**src/rtl/load_pkg.sv**
```systemverilog
// Shared definitions for the load datapath: funct3 codes, FSM encoding and
// the access-size decode used by both the aligner and the lane extractor.
package load_pkg;

    localparam logic [2:0] F3_LB  = 3'b000;
    localparam logic [2:0] F3_LH  = 3'b001;
    localparam logic [2:0] F3_LW  = 3'b010;
    localparam logic [2:0] F3_LD  = 3'b011;
    localparam logic [2:0] F3_LBU = 3'b100;
    localparam logic [2:0] F3_LHU = 3'b101;
    localparam logic [2:0] F3_LWU = 3'b110;

    typedef enum logic [1:0] {
        ST_IDLE  = 2'd0,
        ST_BEAT0 = 2'd1,
        ST_BEAT1 = 2'd2,
        ST_RESP  = 2'd3
    } load_state_t;

    // Access size in bytes: 1, 2, 4 or 8.
    function automatic logic [3:0] size_bytes(input logic [2:0] funct3);
        return 4'd1 << funct3[1:0];
    endfunction

endpackage

```
**src/rtl/load_lane_extract.sv**
```systemverilog
// Combinational byte-lane extraction: shifts a two-beat window down to the
// addressed byte and sign- or zero-extends the selected width to XLEN.
module load_lane_extract
    import load_pkg::*;
#(
    parameter int XLEN = 32,
    parameter int OW   = 2
) (
    input  logic [2*XLEN-1:0] window,
    input  logic [OW-1:0]     off,
    input  logic [2:0]        funct3,
    output logic [XLEN-1:0]   result
);

    logic [XLEN-1:0] shifted;
    logic            ext_bit;
    int              nbits;

    // Align the addressed byte to lane 0, then overwrite bits above the access width.
    always_comb begin
        shifted = XLEN'(window >> {off, 3'b000});
        nbits   = 8 * int'(size_bytes(funct3));
        case (funct3[1:0])
            2'd0:    ext_bit = shifted[7];
            2'd1:    ext_bit = shifted[15];
            2'd2:    ext_bit = shifted[31];
            default: ext_bit = shifted[XLEN-1];
        endcase
        if (funct3[2]) begin
            ext_bit = 1'b0;
        end
        result = shifted;
        // Full-width accesses (LW on 32-bit, LD) leave every bit untouched.
        for (int i = 0; i < XLEN; i++) begin
            if (i >= nbits) begin
                result[i] = ext_bit;
            end
        end
    end

endmodule

```
**src/rtl/load_align_unit.sv**
```systemverilog
// Multi-cycle load aligner between the memory stage and a beat-wide data port.
// Boundary-crossing loads are split into two aligned beats when allowed.
//
//   state    | meaning
//   ---------+-----------------------------------------------------------
//   ST_IDLE  | ready for a request; illegal/misaligned requests go to RESP
//   ST_BEAT0 | first aligned beat outstanding on the memory port
//   ST_BEAT1 | second beat (next aligned address) of a crossing load
//   ST_RESP  | one-cycle result strobe, then back to IDLE
module load_align_unit
    import load_pkg::*;
#(
    parameter int XLEN             = 32,
    parameter int AW               = 32,
    parameter int ALLOW_MISALIGNED = 1
) (
    input  logic            clk,
    input  logic            reset,
    input  logic            req_valid,
    output logic            req_ready,
    input  logic [AW-1:0]   req_addr,
    input  logic [2:0]      req_funct3,
    output logic            mem_req,
    output logic [AW-1:0]   mem_addr,
    input  logic            mem_rvalid,
    input  logic [XLEN-1:0] mem_rdata,
    output logic            rsp_valid,
    output logic [XLEN-1:0] rsp_data,
    output logic            rsp_err
);

    localparam int NB = XLEN / 8;
    localparam int OW = $clog2(NB);

    load_state_t     state;
    logic [OW-1:0]   off_q;
    logic [2:0]      f3_q;
    logic            cross_q;
    logic [XLEN-1:0] beat0_q;

    logic [OW-1:0]     req_off;
    logic [4:0]        req_end;
    logic              req_cross;
    logic              req_illegal;
    logic              req_bad;
    logic [2*XLEN-1:0] window;
    logic [XLEN-1:0]   lane_result;

    // Request decode; a crossing load is rejected only when splitting is disabled.
    always_comb begin
        req_off     = req_addr[OW-1:0];
        req_end     = 5'(req_off) + 5'(size_bytes(req_funct3));
        req_cross   = (req_end > 5'(NB));
        req_illegal = (req_funct3 == 3'b111) ||
                      ((XLEN == 32) && ((req_funct3 == F3_LD) || (req_funct3 == F3_LWU)));
        req_bad     = req_illegal || (req_cross && (ALLOW_MISALIGNED == 0));
    end

    // Window seen by the extractor on the cycle the final beat arrives.
    always_comb begin
        window = {{XLEN{1'b0}}, mem_rdata};
        if (state == ST_BEAT1) begin
            window = {mem_rdata, beat0_q};
        end
    end

    load_lane_extract #(
        .XLEN (XLEN),
        .OW   (OW)
    ) u_extract (
        .window (window),
        .off    (off_q),
        .funct3 (f3_q),
        .result (lane_result)
    );

    // Sequencing FSM with registered handshake, address and result outputs.
    always_ff @(posedge clk or posedge reset) begin
        if (reset) begin
            state     <= ST_IDLE;
            req_ready <= 1'b1;
            mem_req   <= 1'b0;
            mem_addr  <= '0;
            rsp_valid <= 1'b0;
            rsp_data  <= '0;
            rsp_err   <= 1'b0;
            off_q     <= '0;
            f3_q      <= '0;
            cross_q   <= 1'b0;
            beat0_q   <= '0;
        end else begin
            rsp_valid <= 1'b0;
            case (state)
                ST_IDLE: begin
                    if (req_valid) begin
                        req_ready <= 1'b0;
                        if (req_bad) begin
                            rsp_valid <= 1'b1;
                            rsp_err   <= 1'b1;
                            rsp_data  <= '0;
                            state     <= ST_RESP;
                        end else begin
                            off_q    <= req_off;
                            f3_q     <= req_funct3;
                            cross_q  <= req_cross;
                            mem_addr <= {req_addr[AW-1:OW], {OW{1'b0}}};
                            mem_req  <= 1'b1;
                            state    <= ST_BEAT0;
                        end
                    end
                end
                ST_BEAT0: begin
                    if (mem_rvalid) begin
                        beat0_q <= mem_rdata;
                        if (cross_q) begin
                            mem_addr <= mem_addr + AW'(NB);
                            state    <= ST_BEAT1;
                        end else begin
                            mem_req   <= 1'b0;
                            rsp_valid <= 1'b1;
                            rsp_err   <= 1'b0;
                            rsp_data  <= lane_result;
                            state     <= ST_RESP;
                        end
                    end
                end
                ST_BEAT1: begin
                    if (mem_rvalid) begin
                        mem_req   <= 1'b0;
                        rsp_valid <= 1'b1;
                        rsp_err   <= 1'b0;
                        rsp_data  <= lane_result;
                        state     <= ST_RESP;
                    end
                end
                default: begin
                    req_ready <= 1'b1;
                    state     <= ST_IDLE;
                end
            endcase
        end
    end

endmodule

```
**config.mk**
```make
export PLATFORM = ihp-sg13g2
export DESIGN_NAME = load_align_unit
export DESIGN_NICKNAME = d
export VERILOG_FILES = /design/src/rtl/load_pkg.sv /design/src/rtl/load_lane_extract.sv /design/src/rtl/load_align_unit.sv
export SDC_FILE = /design/constraint.sdc
export NUM_CORES = 1
export LEC_CHECK = 0
export CAP_MARGIN = 30
export CORE_MARGIN = 20
export CORE_UTILIZATION = 28
export CTS_BUF_LIST = sg13g2_buf_16
export CTS_CLUSTER_DIAMETER = 100
export DETAILED_ROUTE_END_ITERATION = 12
export DONT_BUFFER_PORTS = 1
export PLACE_DENSITY = 0.49
export SLEW_MARGIN = 20
export SYNTH_ARGS = -nofsm -noshare
export SYNTH_HDL_FRONTEND = slang
export SYNTH_SLANG_ARGS = --single-unit
```
**constraint.sdc**
```tcl
create_clock -name clk -period 2.15 [get_ports clk]
set_input_delay 0.1075 -clock clk [delete_from_list [all_inputs] [get_ports clk]]
set_output_delay 0.1075 -clock clk [all_outputs]
set_load 0.005 [all_outputs]
```
==> impl_results.md, run 1 <==
* Clock transition at the registers of the reported paths at 30 ps
* Synth top area share at 44.7%
* Worst reg2reg setup slack at 360 ps
* RSZ-0062 raised after global routing: no
* Full die area at 59400 sq um
* GRT Metal4 Usage at 0%
* Post-synth top cells: 106 x dfrbpq_1, 77 x mux2_1, 58 x o21ai_1, 52 x a21oi_1, 42 x buf_1
* Crit. End Element: flop
* CTS tree: built
* DIE WIDTH at 244 um
* Row cnt at 53
* Top post-synthesis cells by area: dfrbpq_1 45%, mux2_1 12%, mux4_1 5.6%
* Clock sink count at 106
* Worst-Margin Slew at 410 ps
* Syn_area_per_cell at 17.2 sq um
* Top FF cell, synth: dfrbpq_1
* Global-route Metal3 utilization at 10.9%
* Clock power frac at 19.3%
* Number of distinct library cells after synthesis at 29
* Post-CTS sizing at 0
* NetSw at 2.66 mW
* Flops & latches, synth at 106
* Worst setup margin at 355 ps
* Die extent in y at 244 um
* Period utilization at 83.5%
* Vias/cell at 7.33
* RD Place Congestion at 0.512
* Root Buffer: buf_16
* DR vias at 5380
* Failing checks: fanout limit
* CP Max Fanout at 8
* Std-Cell Core Area at 40800 sq um
* Fin. Hold Viols at 0
* Fillcell total at 2674
* CTS Buffer Depth at 2
* # Taps at 0
* Hold_buf cts at 9
* Static Leak at 1820 nW
* Yosys warns at 1
* Port Buf Inserts at 0
* Tmin final at 1790 ps
* DR DRC count at 0
* Vias in the first global route at 5637
* Gr busiest metal: Metal2
* Hold Crit Class: in -> reg
* Post-route ant nets at 0
* Global-route wire length before repair at 42900 um
* Clock Skew at 7.67 ps
* 1st-pass router iterations at 4
* 1st-iter DRT viols at 233
* Reg2Reg Launch Point: state[0]
* Slew Limit Fails at 0
* Reg2reg end: rsp_data[0]
* CP arrival at 1890 ps
* Status: complete, but fails checks
* Average wire per standard cell at 39.5 um
* Min-Delay Endpoint: beat0_q[5]
* WP data required at 2250 ps
* Setup_tns at 0 ps
* Total track usage at 6.44%
* Synth Cell Area at 11600 sq um
* Share of layout cells above drive strength 1 at 3.81%
* Hold_sp: mem_rdata[5]
* H-tree depth at 4
* Slew headroom at 83.7%
* Area growth syn-to-layout at 9.83%
* Initial Util at 28.5%
* Max-fanout violation count at 1
* Post-CTS Setup Repair Bufs at 0
* Num CTS Buffers at 17
* Max Clk Rate at 557 MHz
* Pre-CTS setup slack at 357 ps
* Crit start category: flop
* Cell internal pwr at 6.46 mW
* Sequential share of power at 48.7%
* Total Wirelength at 29000 um
* Top-count cell post-synth: dfrbpq_1
* Hold path depth at 1
* Syn Inst Count at 676
* I/O pin total at 139
* Worst r2r path cells at 9
* Largest net degree at the start of global routing at 17
* WS Path Type: reg -> reg
* Largest area contributor in the netlist: dfrbpq_1
* VDD IR-drop max at 5.70 mV
* Final nets at 801
* Register area share after synthesis at 44.7%
* Max-Cap Viols at 0
* Total gr overflow at 0
* GR Util Metal2 at 15.2%
* Initial antenna violation count at 0
* ANT cells at 0
* Switch share at 29.1%
* PwrDens at 714 nW/um^2
* Final HPWL DP at 23500 um
* Final setup fails at 0
* Comb power frac at 31.9%
* Later-pin clock latency in the skew report at 220 ps
## area by class of cell
type	count	area, sq um	area share [%]
repair buffers	97	853	6.68
multi-input cells	478	5760	45.1
tie cells	2	14.5	0.114
clock inverters	6	32.7	0.256
clock buffers	17	771	6.04
flip-flops and latches	106	5190	40.7
inverters	28	152	1.19
## per-layer routing
layer / wire, um / vias up
Metal1: - / 2668
Metal2: 14900 / 2633
Metal4: 248 / 0
Metal5: 0 / -
Metal3: 13800 / 79
## through the flow
stage / area (sq um) / std cells / hold WS [ps] / total power [mW] / util (%)
6_report: 12800 / 734 / 21.5 / 9.12 / 31.3
5_1_grt: 12800 / 734 / 2.33 / 9.63 / 31.3
4_1_cts: 12700 / 730 / 1.99 / 9.18 / 31.2
3_5_place_dp: 11800 / 698 / 231 / 7.39 / 28.8
3_3_place_gp: 11800 / 698 / 233 / 7.33 / 28.8
2_1_floorplan: 11600 / 677 / 216 / 6.59 / -
## logic make-up (layout without fill, tap and decap cells)
group,Yosys count,after routing,synth area share (%)
AND/OR/NAND/NOR,219,219,17.2
AO/OA/AOI/OAI,165,165,14.7
flip-flops,106,106,44.7
multiplexers,94,94,17.6
buffers and inverters,91,148,5.79
other,1,2,0.0624
## registers in the layout (all words and copies together), names as in the netlist
register and flops:
mem_addr 30, state 2, rsp_err 1, f3_q 3
rsp_valid 1, req_ready 1, mem_req 1, off_q 2
beat0_q 32, cross_q 1, rsp_data 32
## worst max-delay path, cell delays in order, from the launching register on
cell and delay [ps]:
dfrbpq_1 230, nand2b_1 200, buf_2 180, buf_2 160, buf_1 240, buf_1 190, mux2_1 190, mux4_1 190
nand2_1 50, o21ai_1 50
## worst max path at each step
| stage | start | endpoint | slack [ps] | cells after the start |
|---|---|---|---|---|
| after global placement | state[0] | rsp_data[8] | 420 | 9 |
| final | state[0] | rsp_data[0] | 360 | 9 |
| after global routing | mem_addr[2] | mem_addr[17] | 210 | 6 |
| after floorplan | reset | beat0_q[0] | 10 | 1 |
| after CTS | state[0] | rsp_data[0] | 370 | 9 |
| after detailed placement | state[0] | rsp_data[0] | 360 | 9 |
## layout by cell type, fill, tap and decap left out, types with 12 or more instances in the layout
cell	Yosys	final
a21oi_1	52	52
nor4_1	12	12
nand3_1	35	35
nand2_1	34	34
dlygate4sd3_1	0	13
a21o_1	18	18
nand2b_1	13	13
inv_1	28	34
a22oi_1	16	16
and2_1	30	30
and3_1	15	15
dfrbpq_1	106	106
a221oi_1	21	21
nor2_1	41	41
nand4_1	13	13
mux4_1	17	17
mux2_1	77	77
o21ai_1	58	58
buf_16	0	17
buf_1	42	75
## power groups by stage
| stage | Clock, mW | Sequential (mW) | Combinational, mW |
|---|---|---|---|
| 5_1_grt | 1.85 | 4.56 | 3.23 |
| 3_5_place_dp | 0 | 4.50 | 2.89 |
| 3_3_place_gp | 0 | 4.49 | 2.84 |
| 6_report | 1.76 | 4.45 | 2.91 |
| 2_1_floorplan | 0 | 4.22 | 2.37 |
| 4_1_cts | 1.78 | 4.48 | 2.91 |
No activity file was read; power rests on OpenSTA's default activity.
==> run 2: changes to the inputs <==
Settings changed: ABC_AREA from default to 1, PLACE_DENSITY 0.49 to 0.48.
Clock period 2.15 ns to 1.7 ns, I/O delays scaled along.
==> run 2 against run 1 <==
Effect of this change: the run ends with fanout limit, setup timing unresolved; flip-flop and latch count did not move; maximum frequency fell by 19%; total power rose by 31%; synthesized cell count rose by 26%; die area fell by 3.1%; design area rose by 8.0%; via count rose by 12%; first-iteration DRC count rose by 35%; clock power rose by 28%; non-clock buffer count rose by 117.
==> impl_results.md, run 2 <==
* Biggest regs: beat0_q (32), rsp_data (32), mem_addr (30)
* Register area at 5200 sq um (+0.10%)
* VDD IR-drop max at 9.74 mV (+71%)
* Static Leak at 1650 nW (-9.1%)
* Tmin final at 2220 ps (+428 ps)
* Synth top area share at 46.4% (+1.7 points)
* Clock Skew at 15.6 ps (+7.90 ps)
* Port Buf Inserts at 0 (unchanged)
* Post-route ant nets at 0 (unchanged)
* Slew headroom at 90.2% (+6.5 points)
* Area growth syn-to-layout at 23.2%
* Register area share after synthesis at 46.4% (+1.7 points)
* # Taps at 0 (unchanged)
* PwrDens at 869 nW/um^2 (+22%)
* Fillcell total at 2615 (-2.2%)
* ANT cells at 0 (unchanged)
* Largest net degree at the start of global routing at 17 (unchanged)
* Root Buffer: buf_16
* Slew Limit Fails at 0 (unchanged)
* Design area at 13800 sq um (+8.0%)
* Failing checks: fanout limit, setup timing
* Fin. Hold Viols at 0 (unchanged)
* Top post-synthesis cells by area: dfrbpq_1 46%, o21ai_1 15%, nand2_1 7.8%
* Max-fanout violation count at 1 (unchanged)
* CP arrival at 2330 ps (+440 ps)
* Max-Cap Viols at 0 (unchanged)
* CP Max Fanout at 6 (-2)
* Post-synth top cells: 183 x o21ai_1, 125 x inv_1, 120 x nand2_1, 106 x dfrbpq_1, 90 x a21oi_1
* I/O pin total at 139 (unchanged)
* Later-pin clock latency in the skew report at 230 ps (about the same)
* Hold Crit Class: in -> reg
* Commonest non-fill, non-tap cells in the layout: 183 x o21ai_1, 144 x buf_1, 138 x inv_1
* Total Wirelength at 29300 um (+0.97%)
* Total track usage at 6.79% (+0.35 points)
* Syn_area_per_cell at 13.2 sq um (-23%)
* RSZ-0062 raised after global routing: yes
* Dpl cells at 946 (+36%)
* Max Clk Rate at 450 MHz (-19%)
* CTS tree: built
* Die extent in y at 240 um (-1.6%)
* DR vias at 6006 (+12%)
* Number of distinct library cells after synthesis at 21 (-28%)
* Placed cell area at 12000 sq um (+1.8%)
* Worst setup margin at -522 ps (-878 ps)
* H-tree depth at 4 (unchanged)
* Initial antenna violation count at 0 (unchanged)
* Std-Cell Core Area at 39200 sq um (-3.7%)
* Most common cell after layout, fill and taps aside: o21ai_1
* Crit start category: flop
* 1st-pass router iterations at 4 (unchanged)
* Clock sink count at 106 (unchanged)
* Vias/cell at 5.77 (-21%)
* Largest area contributor in the netlist: dfrbpq_1
* Average wire per standard cell at 28.1 um (-29%)
* Crit. End Element: flop
* Total gr overflow at 0 (unchanged)
* Top FF cell, synth: dfrbpq_1
* Final Non-Filler Cells at 1041 (+42%)
* Row cnt at 52 (-1.9%)
* Num CTS Buffers at 17 (unchanged)
* CTS Buffer Depth at 2 (unchanged)
* Worst-Margin Slew at 247 ps (-163 ps)
* Top-count cell post-synth: o21ai_1
* DR DRC count at 0 (unchanged)
* Vias in the first global route at 6324 (+12%)
* WP data required at 1800 ps (-450 ps)
* Final setup fails at 14 (+14)
* DIE WIDTH at 240 um (-1.6%)
* Multi-input gate area at 4970 sq um (-14%)
* Global-route wire length before repair at 44100 um (+2.9%)
* Clock transition at the registers of the reported paths at 30 ps (about the same)
* 1st-iter DRT viols at 315 (+35%)
* Full die area at 57600 sq um (-3.1%)
* Share of layout cells above drive strength 1 at 6.44% (+2.6 points)
* Syn Inst Count at 849 (+26%)
* Period utilization at 131% (+47 points)
* Yosys warns at 1 (unchanged)
* Flops & latches, synth at 106 (unchanged)
* Synth Cell Area at 11200 sq um (-3.7%)
* Final nets at 1099 (+37%)
* Status: complete, but fails checks
* WS Path Type: reg -> reg
* Initial Util at 28.5% (about the same)
* Final HPWL DP at 23300 um (-0.78%)
* RD Place Congestion at 0.519 (+1.5%)
==> run 2: cell count changes in the layout (fill, tap and decap cells not counted), moves of 21 or more <==
cell           before  now
buf_1              75  144
dlygate4sd3_1      13   43
nand3_1            35   10
o21ai_1            58  183
inv_1              34  138
a21oi_1            52   86
nor2_1             41   76
mux2_1             77    0
a221oi_1           21    0
nand2_1            34  118
==> run 2: where the power goes <==
group          internal (mW)  switching [mW]
clock network           1.47           0.793
registers               4.90           0.490
logic                   1.64            2.69
total                   8.01            3.97
==> run 2: what timing repair did <==
action                                  4_1_cts  5_1_grt
endpoints found under the hold margin        44        0
pin swaps                                     4       11
setup buffers                                26        9
hold buffers                                 43        0
endpoints found under the setup margin       11       53
resized for setup                             2       26
gates cloned                                  0        0
==> run 2: critical path, stage by stage, from the launching register on <==
cell and delay [ps]:
dfrbpq_2 180, nand3_1 110, buf_1 100, nor3_2 110, nand4_1 190, nor3_2 110, nand4_1 120, buf_2 110
nor3_2 90, nand4_1 150, nor3_2 120, nand4_1 110, buf_2 120, nor3_2 110, buf_8 110, nand2_2 50
xnor2_1 100, nor2_1 70, o21ai_1 60
==> run 2: layout make-up <==
class	count	share of cell area, %
Sequential cell	106	37.7
Multi-Input combinational cell	562	36.0
Timing Repair Buffer	214	15.1
Clock buffer	17	5.59
Inverter	125	4.96
Clock inverter	15	0.592
Tie cell	2	0.105
==> run 2: cell families (layout without fill, tap and decap cells) <==
family	after synthesis	count (layout)	synth area share (%)
AND/OR/NAND/NOR	250	250	17.5
buffers and inverters	180	371	9.71
other	1	2	0.0648
flip-flops	106	106	46.4
XOR/XNOR	9	9	1.17
AO/OA/AOI/OAI	303	303	25.2
==> run 2: per-stage QoR <==
| step | setup TNS, ps | total power [mW] | hold WS (ps) | setup WS, ps | utilization [%] |
|---|---|---|---|---|---|
| floorplan | -4970 | 8.03 | 167 | -632 | - |
| global placement | -2670 | 9.53 | 190 | -375 | 30.5 |
| detailed placement | -3140 | 9.55 | 184 | -422 | 30.5 |
| CTS | -3900 | 12.0 | 0.433 | -396 | 35.0 |
| global route | -6560 | 12.9 | 17.2 | -681 | 35.1 |
| finish | -4630 | 12.0 | 12.6 | -522 | 35.1 |
==> run 2: worst paths after layout <==
| kind | slack [ps] | cells after the start | end | start |
|---|---|---|---|---|
| hold reg to reg | 300 | 2 | beat0_q[3] | beat0_q[3] |
| min in group asynchronous | 90 | 1 | mem_req | reset |
| setup / recovery | -520 | 18 | mem_addr[28] | mem_addr[3] |
| max in group asynchronous | 1080 | 3 | rsp_data[25] | reset |
| hold / removal | 10 | 2 | beat0_q[13] | mem_rdata[13] |
| setup reg to reg | -520 | 18 | mem_addr[28] | mem_addr[3] |
==> run 2: metal layers <==
metal   part of all wire, %  up-vias  global-route usage, %  wire length, um
Metal3                   51       70                   12.3            14800
Metal1                    -     3219                      -                -
Metal5                    0        -                      0                0
Metal2                   48     2717                   15.1            14100
Metal4                  1.2        0                      0              359
==> run 3: changes to the inputs <==
Settings changed: SETUP_SLACK_MARGIN from default to 0.2.
==> run 3 against run 2 <==
Effect of this change: the flow still finishes with violations (fanout limit, setup timing); combinational power up 14%; first-iteration DRC count down 7.9%; critical path depth up 10; die area unchanged; setup slack worse by 83 ps; sequential power about the same; flip-flop and latch count unchanged; global-route usage up 0.14 points; via count up 5.1%; largest power group unchanged; highest routed layer is now Metal5.
==> impl_results.md, run 3 (synthesis results as in run 2) <==
* Clock Skew at 12.8 ps (-2.74 ps)
* Largest net degree at the start of global routing at 17 (unchanged)
* DRT Metal2 WL at 14500 um (+3.4%)
* Hold WS at 18.9 ps (+6.38 ps)
* Die extent in y at 240 um (unchanged)
* Biggest regs: beat0_q (32), rsp_data (32), mem_addr (30)
* Utilization after layout at 37.2% (+2.0 points)
* Max-fanout violation count at 1 (unchanged)
* Std-Cell Core Area at 39200 sq um (unchanged)
* Crit-path slowest cell: dfrbpq_2
* H-tree depth at 4 (unchanged)
* 1st-pass router iterations at 4 (unchanged)
* Post-route ant nets at 0 (unchanged)
* Reg2Reg Launch Point: mem_addr[3]
* Period utilization at 136% (+4.9 points)
* Total gr overflow at 0 (unchanged)
* Row cnt at 52 (unchanged)
* WS Path Type: reg -> reg
* Clock sink count at 106 (unchanged)
* RSZ-0062 raised after global routing: yes
* DR vias at 6312 (+5.1%)
* Area growth syn-to-layout at 30.3%
* Worst r2r path cells at 28 (+10)
* Setup_tns at -8030 ps (-3400 ps)
* Fin. Hold Viols at 0 (unchanged)
* Final setup fails at 22 (+8)
* Initial antenna violation count at 0 (unchanged)
* Tmin final at 2310 ps (+82.7 ps)
* Initial Util at 28.5% (unchanged)
* Later-pin clock latency in the skew report at 230 ps (about the same)
* Root Buffer: buf_16
* Slew headroom at 89.8% (-0.40 points)
* Static Leak at 1620 nW (-2.0%)
* Min-Delay Endpoint: beat0_q[10]
* ANT cells at 0 (unchanged)
* Worst-Margin Slew at 257 ps (+10.1 ps)
* Vias/cell at 5.87 (+1.7%)
* Worst reg2reg setup slack at -610 ps (-80 ps)
* CP arrival at 2400 ps (+70 ps)
* Most common cell after layout, fill and taps aside: o21ai_1
* Final nets at 1135 (+3.3%)
* Metal4 wire length at 800 um (+120%)
* CTS tree: built
* Slew Limit Fails at 0 (unchanged)
* Status: complete, but fails checks
* Crit start category: flop
* VDD IR-drop max at 21.2 mV (+120%)
* Hold Crit Class: in -> reg
* Reg2reg end: mem_addr[9]
* CTS Buffer Depth at 2 (unchanged)
* Global-route wire length before repair at 45000 um (+2.1%)
* 1st-iter DRT viols at 290 (-7.9%)
* Total Wirelength at 30300 um (+3.7%)
* Fillcell total at 2574 (-1.6%)
* # Taps at 0 (unchanged)
* I/O pin total at 139 (unchanged)
* DR DRC count at 0 (unchanged)
* Max incr delay on CP at 180 ps (about the same)
* Max-Cap Viols at 0 (unchanged)
* DIE WIDTH at 240 um (unchanged)
* RD Place Congestion at 0.515 (-0.79%)
* Failing checks: fanout limit, setup timing
* DR WL Metal3 at 14900 um (+0.67%)
* Total power at 12.6 mW (+5.2%)
* Worst setup margin at -605 ps (-82.7 ps)
* Share of layout cells above drive strength 1 at 14.0% (+7.6 points)
* Num CTS Buffers at 17 (unchanged)
* Worst setup path start: mem_addr[3]
* Port Buf Inserts at 0 (unchanged)
* Vias in the first global route at 6547 (+3.5%)
* Crit. End Element: flop
* Total track usage at 6.93% (+0.14 points)
* Hold_sp: mem_rdata[10]
* Full die area at 57600 sq um (unchanged)
* Most used cell, CP: buf_1
* Commonest non-fill, non-tap cells in the layout: 183 x o21ai_1, 145 x buf_1, 130 x inv_1
* Final HPWL DP at 23700 um (+1.6%)
* Max Clk Rate at 434 MHz (-3.6%)
* CP Max Fanout at 2 (-4)
* Placed cell area at 12000 sq um (-0.12%)
* Clock transition at the registers of the reported paths at 30 ps (about the same)
* PwrDens at 863 nW/um^2 (-0.61%)
* WP data required at 1790 ps (about the same)
* Hold path depth at 2 (unchanged)
* Design area at 14600 sq um (+5.8%)
* Average wire per standard cell at 28.2 um (+0.33%)
-- run 3: changes by cell type in the layout (fill, tap and decap cells not counted), sizes merged --
cell         change
dlygate4sd3      -1
inv              -1
buf             +37
-- run 3: worst max path at each step --
| stage | to | slack [ps] | cells past startpoint |
|---|---|---|---|
| after floorplan | mem_addr[28] | -630 | 14 |
| after global placement | mem_addr[30] | -440 | 16 |
| after detailed placement | mem_addr[28] | -490 | 15 |
| after CTS | mem_addr[28] | -390 | 16 |
| after global routing | mem_addr[9] | -750 | 28 |
| final | mem_addr[9] | -610 | 28 |
-- run 3: critical path: cells and delay by family, from the launching register on --
family	cells	cell delay [ps]
buffers and inverters	21	1400
and+or+nand+nor	5	430
DFF	1	180
AOI/OAI and AO/OA	2	150
-- run 3: timing repair --
item / in CTS / in global routing
endpoints found under the setup margin: 47 / 73
hold buffers: 42 / 0
pin swaps: 16 / 34
resized for setup: 41 / 87
setup buffers: 51 / 19
endpoints found under the hold margin: 43 / 0
-- run 3: where the power goes --
group	total (mW)	switching, mW	internal [mW]
Clock	2.27	0.801	1.47
Sequential	5.39	0.490	4.90
Combinational	4.94	2.89	2.05
Total	12.6	4.19	8.41
-- run 3: through the flow --
step                setup slack, ps  cells
floorplan                      -632    850
global placement               -437    933
detailed placement             -491    933
CTS                            -386   1057
global route                   -746   1076
finish                         -605   1076
-- run 3: area by class of cell --
class	count	area (sq um)	area share (%)
clock inverter	14	76.2	0.522
inverter	125	708	4.85
multi-input combinational	562	5130	35.1
clock buffer	17	771	5.28
sequential	106	5200	35.6
timing repair buffer	250	2700	18.5
tie	2	14.5	0.0995
-- run 3: per-layer routing --
layer,global-route usage (%),vias up,part of all wire [%]
Metal5,0,-,0.21
Metal2,15.6,2892,48
Metal3,12.3,118,49
Metal4,0.0904,4,2.6
Metal1,-,3298,-
